File: src/rtl/line_fill_responder.sv
// Instruction-cache line-fill responder: 16 handshaked 32-bit RAM reads assembled into one 512-bit line.
// Optional one-line reuse buffer enabled by defining LINE_FILL_BUF_EN.
module line_fill_responder (
  input  logic         clk,
  input  logic         rst_n,
  input  logic         mem_addr_valid,
  input  logic [31:0]  mem_addr,
  output logic         mem_data_ready,
  output logic [511:0] mem_data_o,
  output logic         ram_req,
  output logic [31:0]  ram_addr,
  input  logic         ram_ack,
  input  logic [31:0]  ram_rdata
);

  typedef enum logic [1:0] {S_IDLE, S_FETCH, S_RESP} state_t;

  state_t         r_state;
  logic [25:0]    r_line;
  logic [3:0]     r_beat;
  logic           r_abort;
  logic           r_ready;
  logic [511:0]   r_data;
  logic           r_req;
  logic [31:0]    r_addr;

  logic           w_mismatch;
  logic           w_ack;
  logic           w_hit;
  logic           w_fill_done;

  // Any cycle where the cache no longer wants this exact line poisons the fetch.
  assign w_mismatch  = !mem_addr_valid || (mem_addr[31:6] != r_line);
  assign w_ack       = r_req && ram_ack;
  assign w_fill_done = (r_state == S_FETCH) && w_ack && (r_beat == 4'd15) &&
                       !r_abort && !w_mismatch;

`ifdef LINE_FILL_BUF_EN
  logic [25:0]    r_buf_line;
  logic           r_buf_valid;

  assign w_hit = r_buf_valid && (mem_addr[31:6] == r_buf_line);

  always_ff @(posedge clk or negedge rst_n) begin
    if (!rst_n) begin
      r_buf_valid <= 1'b0;
      r_buf_line  <= '0;
    end else if ((r_state == S_IDLE) && mem_addr_valid && !w_hit) begin
      r_buf_valid <= 1'b0;
    end else if (w_fill_done) begin
      r_buf_valid <= 1'b1;
      r_buf_line  <= r_line;
    end
  end
`else
  assign w_hit = 1'b0;
`endif

  always_ff @(posedge clk or negedge rst_n) begin
    if (!rst_n) begin
      r_state <= S_IDLE;
      r_line  <= '0;
      r_beat  <= '0;
      r_abort <= 1'b0;
      r_ready <= 1'b0;
      r_data  <= '0;
      r_req   <= 1'b0;
      r_addr  <= '0;
    end else begin
      r_ready <= 1'b0;
      case (r_state)
        S_IDLE: begin
          if (mem_addr_valid) begin
            r_line  <= mem_addr[31:6];
            r_beat  <= '0;
            r_abort <= 1'b0;
            if (w_hit) begin
              r_state <= S_RESP;
              r_ready <= 1'b1;
            end else begin
              r_state <= S_FETCH;
              r_req   <= 1'b1;
              r_addr  <= {mem_addr[31:6], 4'd0, 2'b00};
            end
          end
        end
        S_FETCH: begin
          if (w_ack) begin
            r_data[{r_beat, 5'd0} +: 32] <= ram_rdata;
            if (r_abort || w_mismatch) begin
              r_state <= S_IDLE;
              r_req   <= 1'b0;
            end else if (r_beat == 4'd15) begin
              r_state <= S_RESP;
              r_req   <= 1'b0;
              r_ready <= 1'b1;
            end else begin
              r_beat <= r_beat + 4'd1;
              r_addr <= {r_line, r_beat + 4'd1, 2'b00};
            end
          end else if (w_mismatch) begin
            r_abort <= 1'b1;
          end
        end
        S_RESP: begin
          r_state <= S_IDLE;
        end
        default: begin
          r_state <= S_IDLE;
          r_req   <= 1'b0;
        end
      endcase
    end
  end

  assign mem_data_ready = r_ready;
  assign mem_data_o     = r_data;
  assign ram_req        = r_req;
  assign ram_addr       = r_addr;

endmodule

File: config.mk
export PLATFORM = ihp-sg13g2
export DESIGN_NAME = line_fill_responder
export DESIGN_NICKNAME = d
export VERILOG_FILES = /design/src/rtl/line_fill_responder.sv
export SDC_FILE = /design/constraint.sdc
export NUM_CORES = 1
export LEC_CHECK = 0
export ABC_AREA = 1
export BUFFER_PORTS_ARGS = -buffer_cell sg13g2_buf_2
export CAP_MARGIN = 20
export CORE_ASPECT_RATIO = 0.5
export CORE_MARGIN = 18
export CORE_UTILIZATION = 25
export DETAILED_ROUTE_END_ITERATION = 10
export PLACE_DENSITY_LB_ADDON = 0.12
export SYNTH_ARGS = -nofsm -noshare
export SYNTH_HDL_FRONTEND = slang
export SYNTH_SLANG_ARGS = --single-unit
File: constraint.sdc
create_clock -name clk -period 3.9 [get_ports clk]
set_input_delay 0.195 -clock clk [delete_from_list [all_inputs] [get_ports clk]]
set_output_delay 0.195 -clock clk [all_outputs]
set_load 0.05 [all_outputs]
==> results.py, run 1 <==
metrics = {
    "outcome": {
        "status": "finished, violations left",
        "violations": "max-fanout violations",
    },
    "synthesis": {
        "syn-cell-area_um2": 43300,
        "syn_inst": 2367,
        "synth_top_cell_by_area": "dfrbpq_1",
        "synth.top_cell.area_share_pct": 64.9,
        "avgSynthCellArea_um2": 18.3,
        "ys_types": 29,
        "ys_seq_area_share_pct": 64.9,
        "ys_ff_latch": 573,
        "synth_area_leaders": "dfrbpq_1 (65%), nand2_1 (8.8%), o21ai_1 (8.2%), a21oi_1 (4.3%), nor2_1 (2.7%)",
        "yosys_warnings": 1,
    },
    "sta": {
        "clock_skew_ns": 0.0111,
        "layout_setup_ws_ns": 1.51,
        "hold_ws_ns": 0.0677,
        "hold_viol_final": 0,
        "fin_crit_ns": 2.39,
        "fin_tns_setup_ns": 0,
        "slew_headroom_pct": 74.7,
        "fmax_mhz": 419,
        "tightestPinTransition_ns": 0.635,
        "setup_viol": 0,
        "fin_crit_sh_pct": 61.2,
        "drv_fanout": 1,
        "slew_viol_final": 0,
        "rsz0062_at_grt": "no",
    },
    "place": {
        "place_hpwl_mm": 110,
        "gp_congestion": 0.446,
        "dpl_cell_area_um2": 48800,
        "place_ws_ns": 1.49,
        "io_buffer_count": 605,
    },
    "setup_path": {
        "arrival_ns": 2.60,
        "worstSetupStartpointType": "register",
        "cpPeakStageDelay_ns": 0.32,
        "setup.worst_path.end_class": "register",
        "crit_chain": "inv_2 > nand2_1 > inv_1 > nor2_1 > inv_2 > a21oi_2 > nand2_1 > inv_4 > buf_1 > buf_1 > buf_1 > buf_1 > nor2_1 > a21oi_1",
        "path_buf_inv": 8,
        "timing.rr.start": "r_beat[2]",
        "critPathKind": "register to register",
        "crit_top_cell": "buf_1",
        "crit_required_ns": 4.11,
        "crit_path_start": "r_beat[2]",
        "critPathSlowestCell": "nor2_1",
        "path_delay_family": "buffers and inverters",
        "crit_fanout": 8,
    },
    "clock_tree": {
        "cts_num_sinks": 573,
        "cts_buffers": 89,
        "cts_tree": "done",
        "cts_root_buffer": "buf_16",
        "clk_pin_slew_ns": 0.03,
        "worstSkewPairLatency_ns": 0.34,
        "postCtsSetupRepairBufs": 0,
        "clock_tree.buffer_depth": 3,
        "htreeDepth": 4,
    },
    "routing": {
        "post_drt_wl_per_cell_um": 42.4,
        "antenna_left": 0,
        "drt_iter0_markers": 974,
        "drc_errors": 0,
        "dr_total_vias": 19200,
        "dr.pass1.iters": 4,
        "via_per_inst": 6.01,
        "drt_wl_total_mm": 136,
    },
    "power_and_ir_drop": {
        "power_density_nw_per_um2": 383,
        "leakagePower_nw": 7660,
        "p_total_w": 0.0204,
        "vdd_drop_max_v": 0.00784,
    },
    "floorplanning": {
        "row_count": 77,
        "io-pin-count": 614,
        "n_tap_cell": 0,
        "initial_utilization_pct": 25.3,
        "design.core.area_um2": 171000,
        "dieArea_um2": 206000,
        "die_h_um": 330,
        "fp.dieW_um": 624,
    },
    "global_route": {
        "grtUsageTotal_pct": 8.26,
        "grt_pass1_vias": 19700,
        "grt_max_degree": 17,
        "grt_first_pass_wirelength_mm": 184,
        "grt_overflow": 0,
        "antenna_found_initial": 0,
    },
    "finish": {
        "areaGrowthSynthToFinish_pct": 23.2,
        "final_area_um2": 53300,
        "antenna_cells": 0,
        "fillers": 11400,
        "nets": 3263,
        "layout-drive-gt1-share_pct": 22.8,
    },
    "min_path": {
        "hp-class": "input pin to register",
        "hold_start": "mem_addr[15]",
    },
    "run": {
        "max_cap_viol_count": 0,
    },
}
-- synth_stat cells, drive strengths merged --
| cell | number |
|---|---|
| and2 | 1 |
| a21oi | 205 |
| nand3 | 35 |
| or2 | 2 |
| inv | 172 |
| dfrbpq | 573 |
| buf | 194 |
| nor2 | 159 |
| xor2 | 3 |
| nand3b | 1 |
| tielo | 1 |
| xnor2 | 7 |
| a21o | 10 |
| nor2b | 51 |
| o21ai | 392 |
| a22oi | 1 |
| nand2b | 2 |
| nor3 | 23 |
| nand2 | 530 |
| mux2 | 5 |
-- final timing paths --
check | end | slack [ns] | cells past startpoint
setup / recovery | mem_data_o[294] | 1.51 | 14
hold / removal | r_line[9] | 0.07 | 3
setup reg to reg | mem_data_o[294] | 1.51 | 14
hold reg to reg | mem_data_o[84] | 0.28 | 2
max in group asynchronous | mem_data_o[210] | 2.45 | 6
min in group asynchronous | ram_addr[28] | 0.15 | 1
-- flip-flops by register name, indices dropped and copies added (netlist names) --
name and flops:
mem_data_o 512, ram_req 1, r_state 2, r_abort 1
r_line 26, mem_data_ready 1, ram_addr 27, r_beat 3
-- what timing repair did --
item,in CTS,in global routing
hold buffers,3,0
gates resized for setup,0,0
endpoints found under the hold margin,3,0
-- per-stage QoR --
step	instances	utilization, %
finish	3202	31.1
detailed placement	3101	28.5
CTS	3202	31.1
floorplan	2368	-
global placement	3101	28.5
global route	3202	31.1
-- metal layers --
metal / share of wire, % / vias up / global-route usage [%] / wire length (um)
Metal5: 0 / - / 0 / 0
Metal4: 1.6 / 0 / 0 / 2220
Metal1: - / 9749 / - / -
Metal3: 36 / 161 / 11.1 / 48700
Metal2: 63 / 9319 / 23.2 / 85000
-- layout by cell type, fill, tap and decap left out --
cell | Yosys | final
buf_2 | 45 | 605
dfrbpq_1 | 573 | 573
nand2_1 | 524 | 524
o21ai_1 | 392 | 392
buf_1 | 89 | 321
a21oi_1 | 204 | 204
inv_1 | 165 | 165
nor2_1 | 158 | 158
buf_16 | 0 | 97
nor2b_1 | 51 | 51
nand3_1 | 35 | 35
nor3_1 | 13 | 13
nor3_2 | 10 | 10
a21o_1 | 10 | 10
xnor2_1 | 7 | 7
nand2_2 | 6 | 6
mux2_1 | 5 | 5
inv_4 | 4 | 4
inv_2 | 3 | 3
xor2_1 | 3 | 3
dlygate4sd3_1 | 0 | 3
or2_1 | 2 | 2
nand2b_1 | 2 | 2
tielo | 1 | 2
nor2_2 | 1 | 1
nand3b_1 | 1 | 1
a22oi_1 | 1 | 1
and2_1 | 1 | 1
a21oi_2 | 1 | 1
buf_8 | 40 | 1
buf_4 | 20 | 1
-- final cells by class --
cell class / count / area, um^2 / area share [%]
Clock buffer: 98 / 4420 / 8.30
Inverter: 172 / 963 / 1.81
Multi-Input combinational cell: 1427 / 11900 / 22.4
Tie cell: 2 / 14.5 / 0.0272
Sequential cell: 573 / 28100 / 52.7
Timing Repair Buffer: 930 / 7880 / 14.8
-- report_power, final --
part	switching [W]	internal, W
Clock	0.00190	0.00363
Combinational	0.00340	0.00119
Sequential	0.000590	0.00972
-- worst min-delay path, cell delays in order --
cell,delay [ns]
buf_2,0.07
nor2_1,0.07
a21oi_1,0.04
-- cell families after synthesis --
kind of cell | synth area share, %
AOI/OAI and AO/OA | 12.8
DFF | 64.9
and+or+nand+nor | 14.2
xor gates and xnor gates | 0.335
muxes | 0.210
buffers and inverters | 7.51
other | 0.0168
Power figures use the tool's default switching activity.
==> run 2, diff against run 1 <==
Clock period 3.9 ns to 2.3 ns, I/O delays scaled along.
==> results.py, run 2 (synthesis results as in run 1) <==
metrics = {
    "routing": {
        "dr.pass1.iters": 4,
        "via_per_inst": 6.01,
        "post_drt_wl_per_cell_um": 41.7,
        "wl_metal3_mm": 49.1,
        "drt_iter0_markers": 1002,
        "wl_metal2_mm": 86.2,
        "wl_metal4_mm": 1.81,
        "drc_errors": 0,
        "antenna_left": 0,
        "drt_wl_total_mm": 137,
        "dr_total_vias": 19800,
    },
    "setup_path": {
        "path_buf_inv": 5,
        "worstSetupStartpointType": "register",
        "crit_required_ns": 2.52,
        "critPathKind": "register to register",
        "setup.worst_path.end_class": "register",
        "crit_chain": "inv_2 > nor2_2 > inv_4 > nor3_2 > inv_4 > a21oi_2 > nand2_1 > buf_2 > buf_1 > nor2b_1 > a21oi_1",
        "critPathSlowestCell": "nand2_1",
        "cpPeakStageDelay_ns": 0.34,
        "crit_top_cell": "inv_4",
        "path_delay_family": "simple AND/OR/NAND/NOR gates",
        "arrival_ns": 2.10,
        "crit_fanout": 8,
    },
    "sta": {
        "fin_crit_sh_pct": 82.0,
        "drv_fanout": 1,
        "slew_viol_final": 0,
        "fmax_mhz": 530,
        "tightestPinTransition_ns": 0.438,
        "fin_tns_setup_ns": 0,
        "setup_viol": 0,
        "fin_crit_ns": 1.89,
        "rsz0062_at_grt": "no",
        "slew_headroom_pct": 82.5,
        "hold_viol_final": 0,
        "clock_skew_ns": 0.0106,
        "hold_ws_ns": 0.0559,
    },
    "global_route": {
        "grt_overflow": 0,
        "grt_max_degree": 17,
        "antenna_found_initial": 0,
        "grtUsageTotal_pct": 8.30,
        "grt_pass1_vias": 20300,
        "grt_first_pass_wirelength_mm": 186,
    },
    "power_and_ir_drop": {
        "leakagePower_nw": 7600,
        "power_density_nw_per_um2": 639,
        "p_total_w": 0.0348,
        "vdd_drop_max_v": 0.0126,
    },
    "outcome": {
        "status": "finished, violations left",
        "violations": "max-fanout violations",
    },
    "clock_tree": {
        "clk_pin_slew_ns": 0.03,
        "cts_num_sinks": 573,
        "cts_resized": 0,
        "htreeDepth": 4,
        "worstSkewPairLatency_ns": 0.34,
        "clock_tree.buffer_depth": 3,
        "cts_root_buffer": "buf_16",
        "cts_buffers": 89,
        "cts_tree": "done",
    },
    "floorplanning": {
        "row_count": 77,
        "initial_utilization_pct": 25.3,
        "n_tap_cell": 0,
        "dieArea_um2": 206000,
        "io-pin-count": 614,
        "fp.dieW_um": 624,
        "design.core.area_um2": 171000,
        "die_h_um": 330,
    },
    "finish": {
        "fillers": 11300,
        "antenna_cells": 0,
        "multi_input_area_um2": 11900,
        "nets": 3348,
        "layout-drive-gt1-share_pct": 23.1,
        "seq_area_um2": 28100,
        "final_common_cell": "buf_2",
        "largest_register_ffs": 512,
        "layout.cells.non_filler": 3287,
        "fin_util_pct": 31.8,
        "mostFrequentLayoutCells": "buf_2 (623), dfrbpq_1 (573), nand2_1 (524)",
        "areaGrowthSynthToFinish_pct": 25.9,
    },
    "min_path": {
        "hp-class": "input pin to register",
    },
    "run": {
        "max_cap_viol_count": 0,
    },
    "place": {
        "gp_congestion": 0.445,
        "place_inst": 3141,
        "io_buffer_count": 605,
        "place_hpwl_mm": 112,
    },
}
[run 2: cell count changes in the layout (fill, tap and decap cells not counted)]
cell           change
buf_1             +13
buf_2             +18
buf_4              +4
buf_8              +7
dlygate4sd3_1     +43
[run 2: layout make-up]
| class | instances | share of cell area, % |
|---|---|---|
| Multi-Input combinational cell | 1427 | 21.9 |
| Inverter | 172 | 1.77 |
| Sequential cell | 573 | 51.5 |
| Clock buffer | 98 | 8.12 |
| Timing Repair Buffer | 1015 | 16.6 |
| Tie cell | 2 | 0.0266 |
[run 2: metrics by stage]
stage,worst slack [ns],instance area (um^2)
after CTS,0.102,54400
after floorplan,0.854,43300
after global routing,0.0969,54500
final,0.415,54500
after global placement,0.210,49300
after detailed placement,0.167,49300
[run 2: report_power, final]
part           internal [W]  total [W]  switching, W
combinational       0.00210    0.00792       0.00583
sequential           0.0165     0.0175       0.00103
clock               0.00615    0.00940       0.00324
[run 2: repair_timing]
action                                  in CTS  in global routing
hold buffers                                45                  1
endpoints found under the hold margin       92                  1
endpoints found under the setup margin       0                 21
setup buffers                                0                  2
[run 2: path summary, 6_finish.rpt]
kind,from,slack [ns],end,cells after the start
max,r_state[0],0.41,mem_data_o[345],11
min,ram_rdata[19],0.06,mem_data_o[19],3
max reg2reg,r_state[0],0.41,mem_data_o[345],11
min reg2reg,mem_data_o[369],0.28,mem_data_o[369],2
max in group asynchronous,rst_n,1.35,mem_data_o[206],4
min in group asynchronous,rst_n,0.23,r_line[0],2
[run 2: worst register-to-register path, delay by kind of cell (launching register included)]
kind,cells,stage delay (ns)
AOI/OAI and AO/OA,2,0.18
buffers and inverters,5,0.58
DFF,1,0.20
and+or+nand+nor,4,0.80
[run 2: metal layers]
metal   share of wire [%]  track usage (%)  vias up
Metal3                 36             11.2      218
Metal1                  -                -     9927
Metal2                 63             23.2     9621
Metal5                  0                0        -
Metal4                1.3                0        0
==> run 3, diff against run 2 <==
Clock period 2.3 ns to 1.92 ns, I/O delays scaled along.
==> results.py, run 3 (synthesis results as in run 1) <==
metrics = {
    "outcome": {
        "status": "finished, violations left",
        "violations": "max-fanout violations",
    },
    "global_route": {
        "grt_first_pass_wirelength_mm": 187,
        "grt_pass1_vias": 20300,
        "grtUsageTotal_pct": 8.33,
        "grt_overflow": 0,
        "grt_max_degree": 17,
        "antenna_found_initial": 0,
    },
    "min_path": {
        "min_to": "mem_data_o[23]",
        "holdPathStages": 3,
        "hp-class": "input pin to register",
        "hold_start": "ram_rdata[23]",
    },
    "setup_path": {
        "timing.rr.start": "r_state[0]",
        "critPathKind": "register to register",
        "rrSetupSlack_ns": 0.27,
        "crit_path_start": "r_state[0]",
        "r2r_cells": 10,
        "arrival_ns": 1.85,
        "setup.worst_path.end_class": "register",
        "crit_fanout": 8,
        "worstReg2RegEnd": "mem_data_o[90]",
        "crit_required_ns": 2.12,
        "worstSetupStartpointType": "register",
    },
    "power_and_ir_drop": {
        "leakagePower_nw": 7580,
        "p_total_w": 0.0417,
        "power_density_nw_per_um2": 760,
        "vdd_drop_max_v": 0.00938,
    },
    "sta": {
        "slew_headroom_pct": 85.4,
        "tightestPinTransition_ns": 0.366,
        "slew_viol_final": 0,
        "setup_viol": 0,
        "clock_skew_ns": 0.0103,
        "rsz0062_at_grt": "no",
        "fin_crit_ns": 1.65,
        "hold_viol_final": 0,
        "fin_crit_sh_pct": 86.0,
        "fin_tns_setup_ns": 0,
        "fmax_mhz": 606,
        "drv_fanout": 1,
    },
    "routing": {
        "dr.pass1.iters": 5,
        "drt_iter0_markers": 1087,
        "via_per_inst": 6.02,
        "antenna_left": 0,
        "drc_errors": 0,
        "dr_total_vias": 19900,
        "post_drt_wl_per_cell_um": 41.5,
        "drt_wl_total_mm": 138,
    },
    "run": {
        "max_cap_viol_count": 0,
    },
    "floorplanning": {
        "fp.dieW_um": 624,
        "die_h_um": 330,
        "initial_utilization_pct": 25.3,
        "dieArea_um2": 206000,
        "io-pin-count": 614,
        "design.core.area_um2": 171000,
        "n_tap_cell": 0,
        "row_count": 77,
    },
    "place": {
        "gp_congestion": 0.444,
        "place_hpwl_mm": 112,
        "io_buffer_count": 605,
    },
    "finish": {
        "antenna_cells": 0,
        "mostFrequentLayoutCells": "buf_2 (648), dfrbpq_1 (573), nand2_1 (524)",
        "final_common_cell": "buf_2",
        "areaGrowthSynthToFinish_pct": 26.6,
        "largest_register_ffs": 512,
        "layout-drive-gt1-share_pct": 23.9,
        "nets": 3375,
    },
    "clock_tree": {
        "cts_root_buffer": "buf_16",
        "cts_num_sinks": 573,
        "postCtsSetupRepairBufs": 0,
        "clk_pin_slew_ns": 0.03,
        "htreeDepth": 4,
        "worstSkewPairLatency_ns": 0.34,
        "cts_resized": 0,
        "cts_buffers": 89,
        "clock_tree.buffer_depth": 3,
        "cts.hold.buffers_added": 49,
        "cts_tree": "done",
    },
}
run 3: cell count changes in the layout (fill, tap and decap cells not counted), sizes merged:
| cell | change |
|---|---|
| buf | +24 |
| dlygate4sd3 | +3 |
run 3: worst max-delay path by stage:
stage | to | slack (ns) | cells past startpoint
2_1_floorplan | mem_data_o[459] | 0.47 | 13
6_report | mem_data_o[90] | 0.27 | 10
3_3_place_gp | mem_data_o[167] | 0.21 | 11
4_1_cts | mem_data_o[90] | 0.19 | 10
3_5_place_dp | mem_data_o[95] | 0.21 | 10
5_1_grt | mem_data_o[315] | 0.03 | 12
run 3: critical path: stages, from the launching register on:
cell and delay, ns:
dfrbpq_1 0.20, inv_2 0.04, nor2_2 0.08, inv_4 0.07, nor3_2 0.12, inv_4 0.07
nor3_2 0.24, nand2_2 0.30, buf_4 0.18, buf_2 0.12, o21ai_1 0.10
run 3: area by class of cell:
type,count,area [um^2]
Fill cell,11300,116000
Sequential cell,573,28100
Multi-Input combinational cell,1427,11900
Timing Repair Buffer,1042,9380
Clock buffer,98,4420
Inverter,172,963
Tie cell,2,14.5
run 3: report_power, final:
| part | switching [W] | internal, W |
|---|---|---|
| sequential | 0.00121 | 0.0197 |
| combinational | 0.00697 | 0.00250 |
| clock | 0.00386 | 0.00737 |
| total | 0.0120 | 0.0296 |
run 3: per-stage QoR:
| stage | util, % | hold slack [ns] | instance area, um^2 | worst slack, ns | std cells |
|---|---|---|---|---|---|
| floorplan | - | 0.193 | 43300 | 0.474 | 2368 |
| global placement | 29.0 | 0.277 | 49600 | 0.211 | 3167 |
| detailed placement | 29.0 | 0.280 | 49600 | 0.208 | 3167 |
| CTS | 32.0 | 0.00225 | 54800 | 0.188 | 3314 |
| global route | 32.0 | 0.00832 | 54800 | 0.0347 | 3314 |
| finish | 32.0 | 0.0612 | 54800 | 0.269 | 3314 |
run 3: routing by layer:
metal	global-route usage [%]	wire length, um
Metal2	23.5	86600
Metal3	11.1	48700
Metal4	0.0445	2180
Metal5	0	9
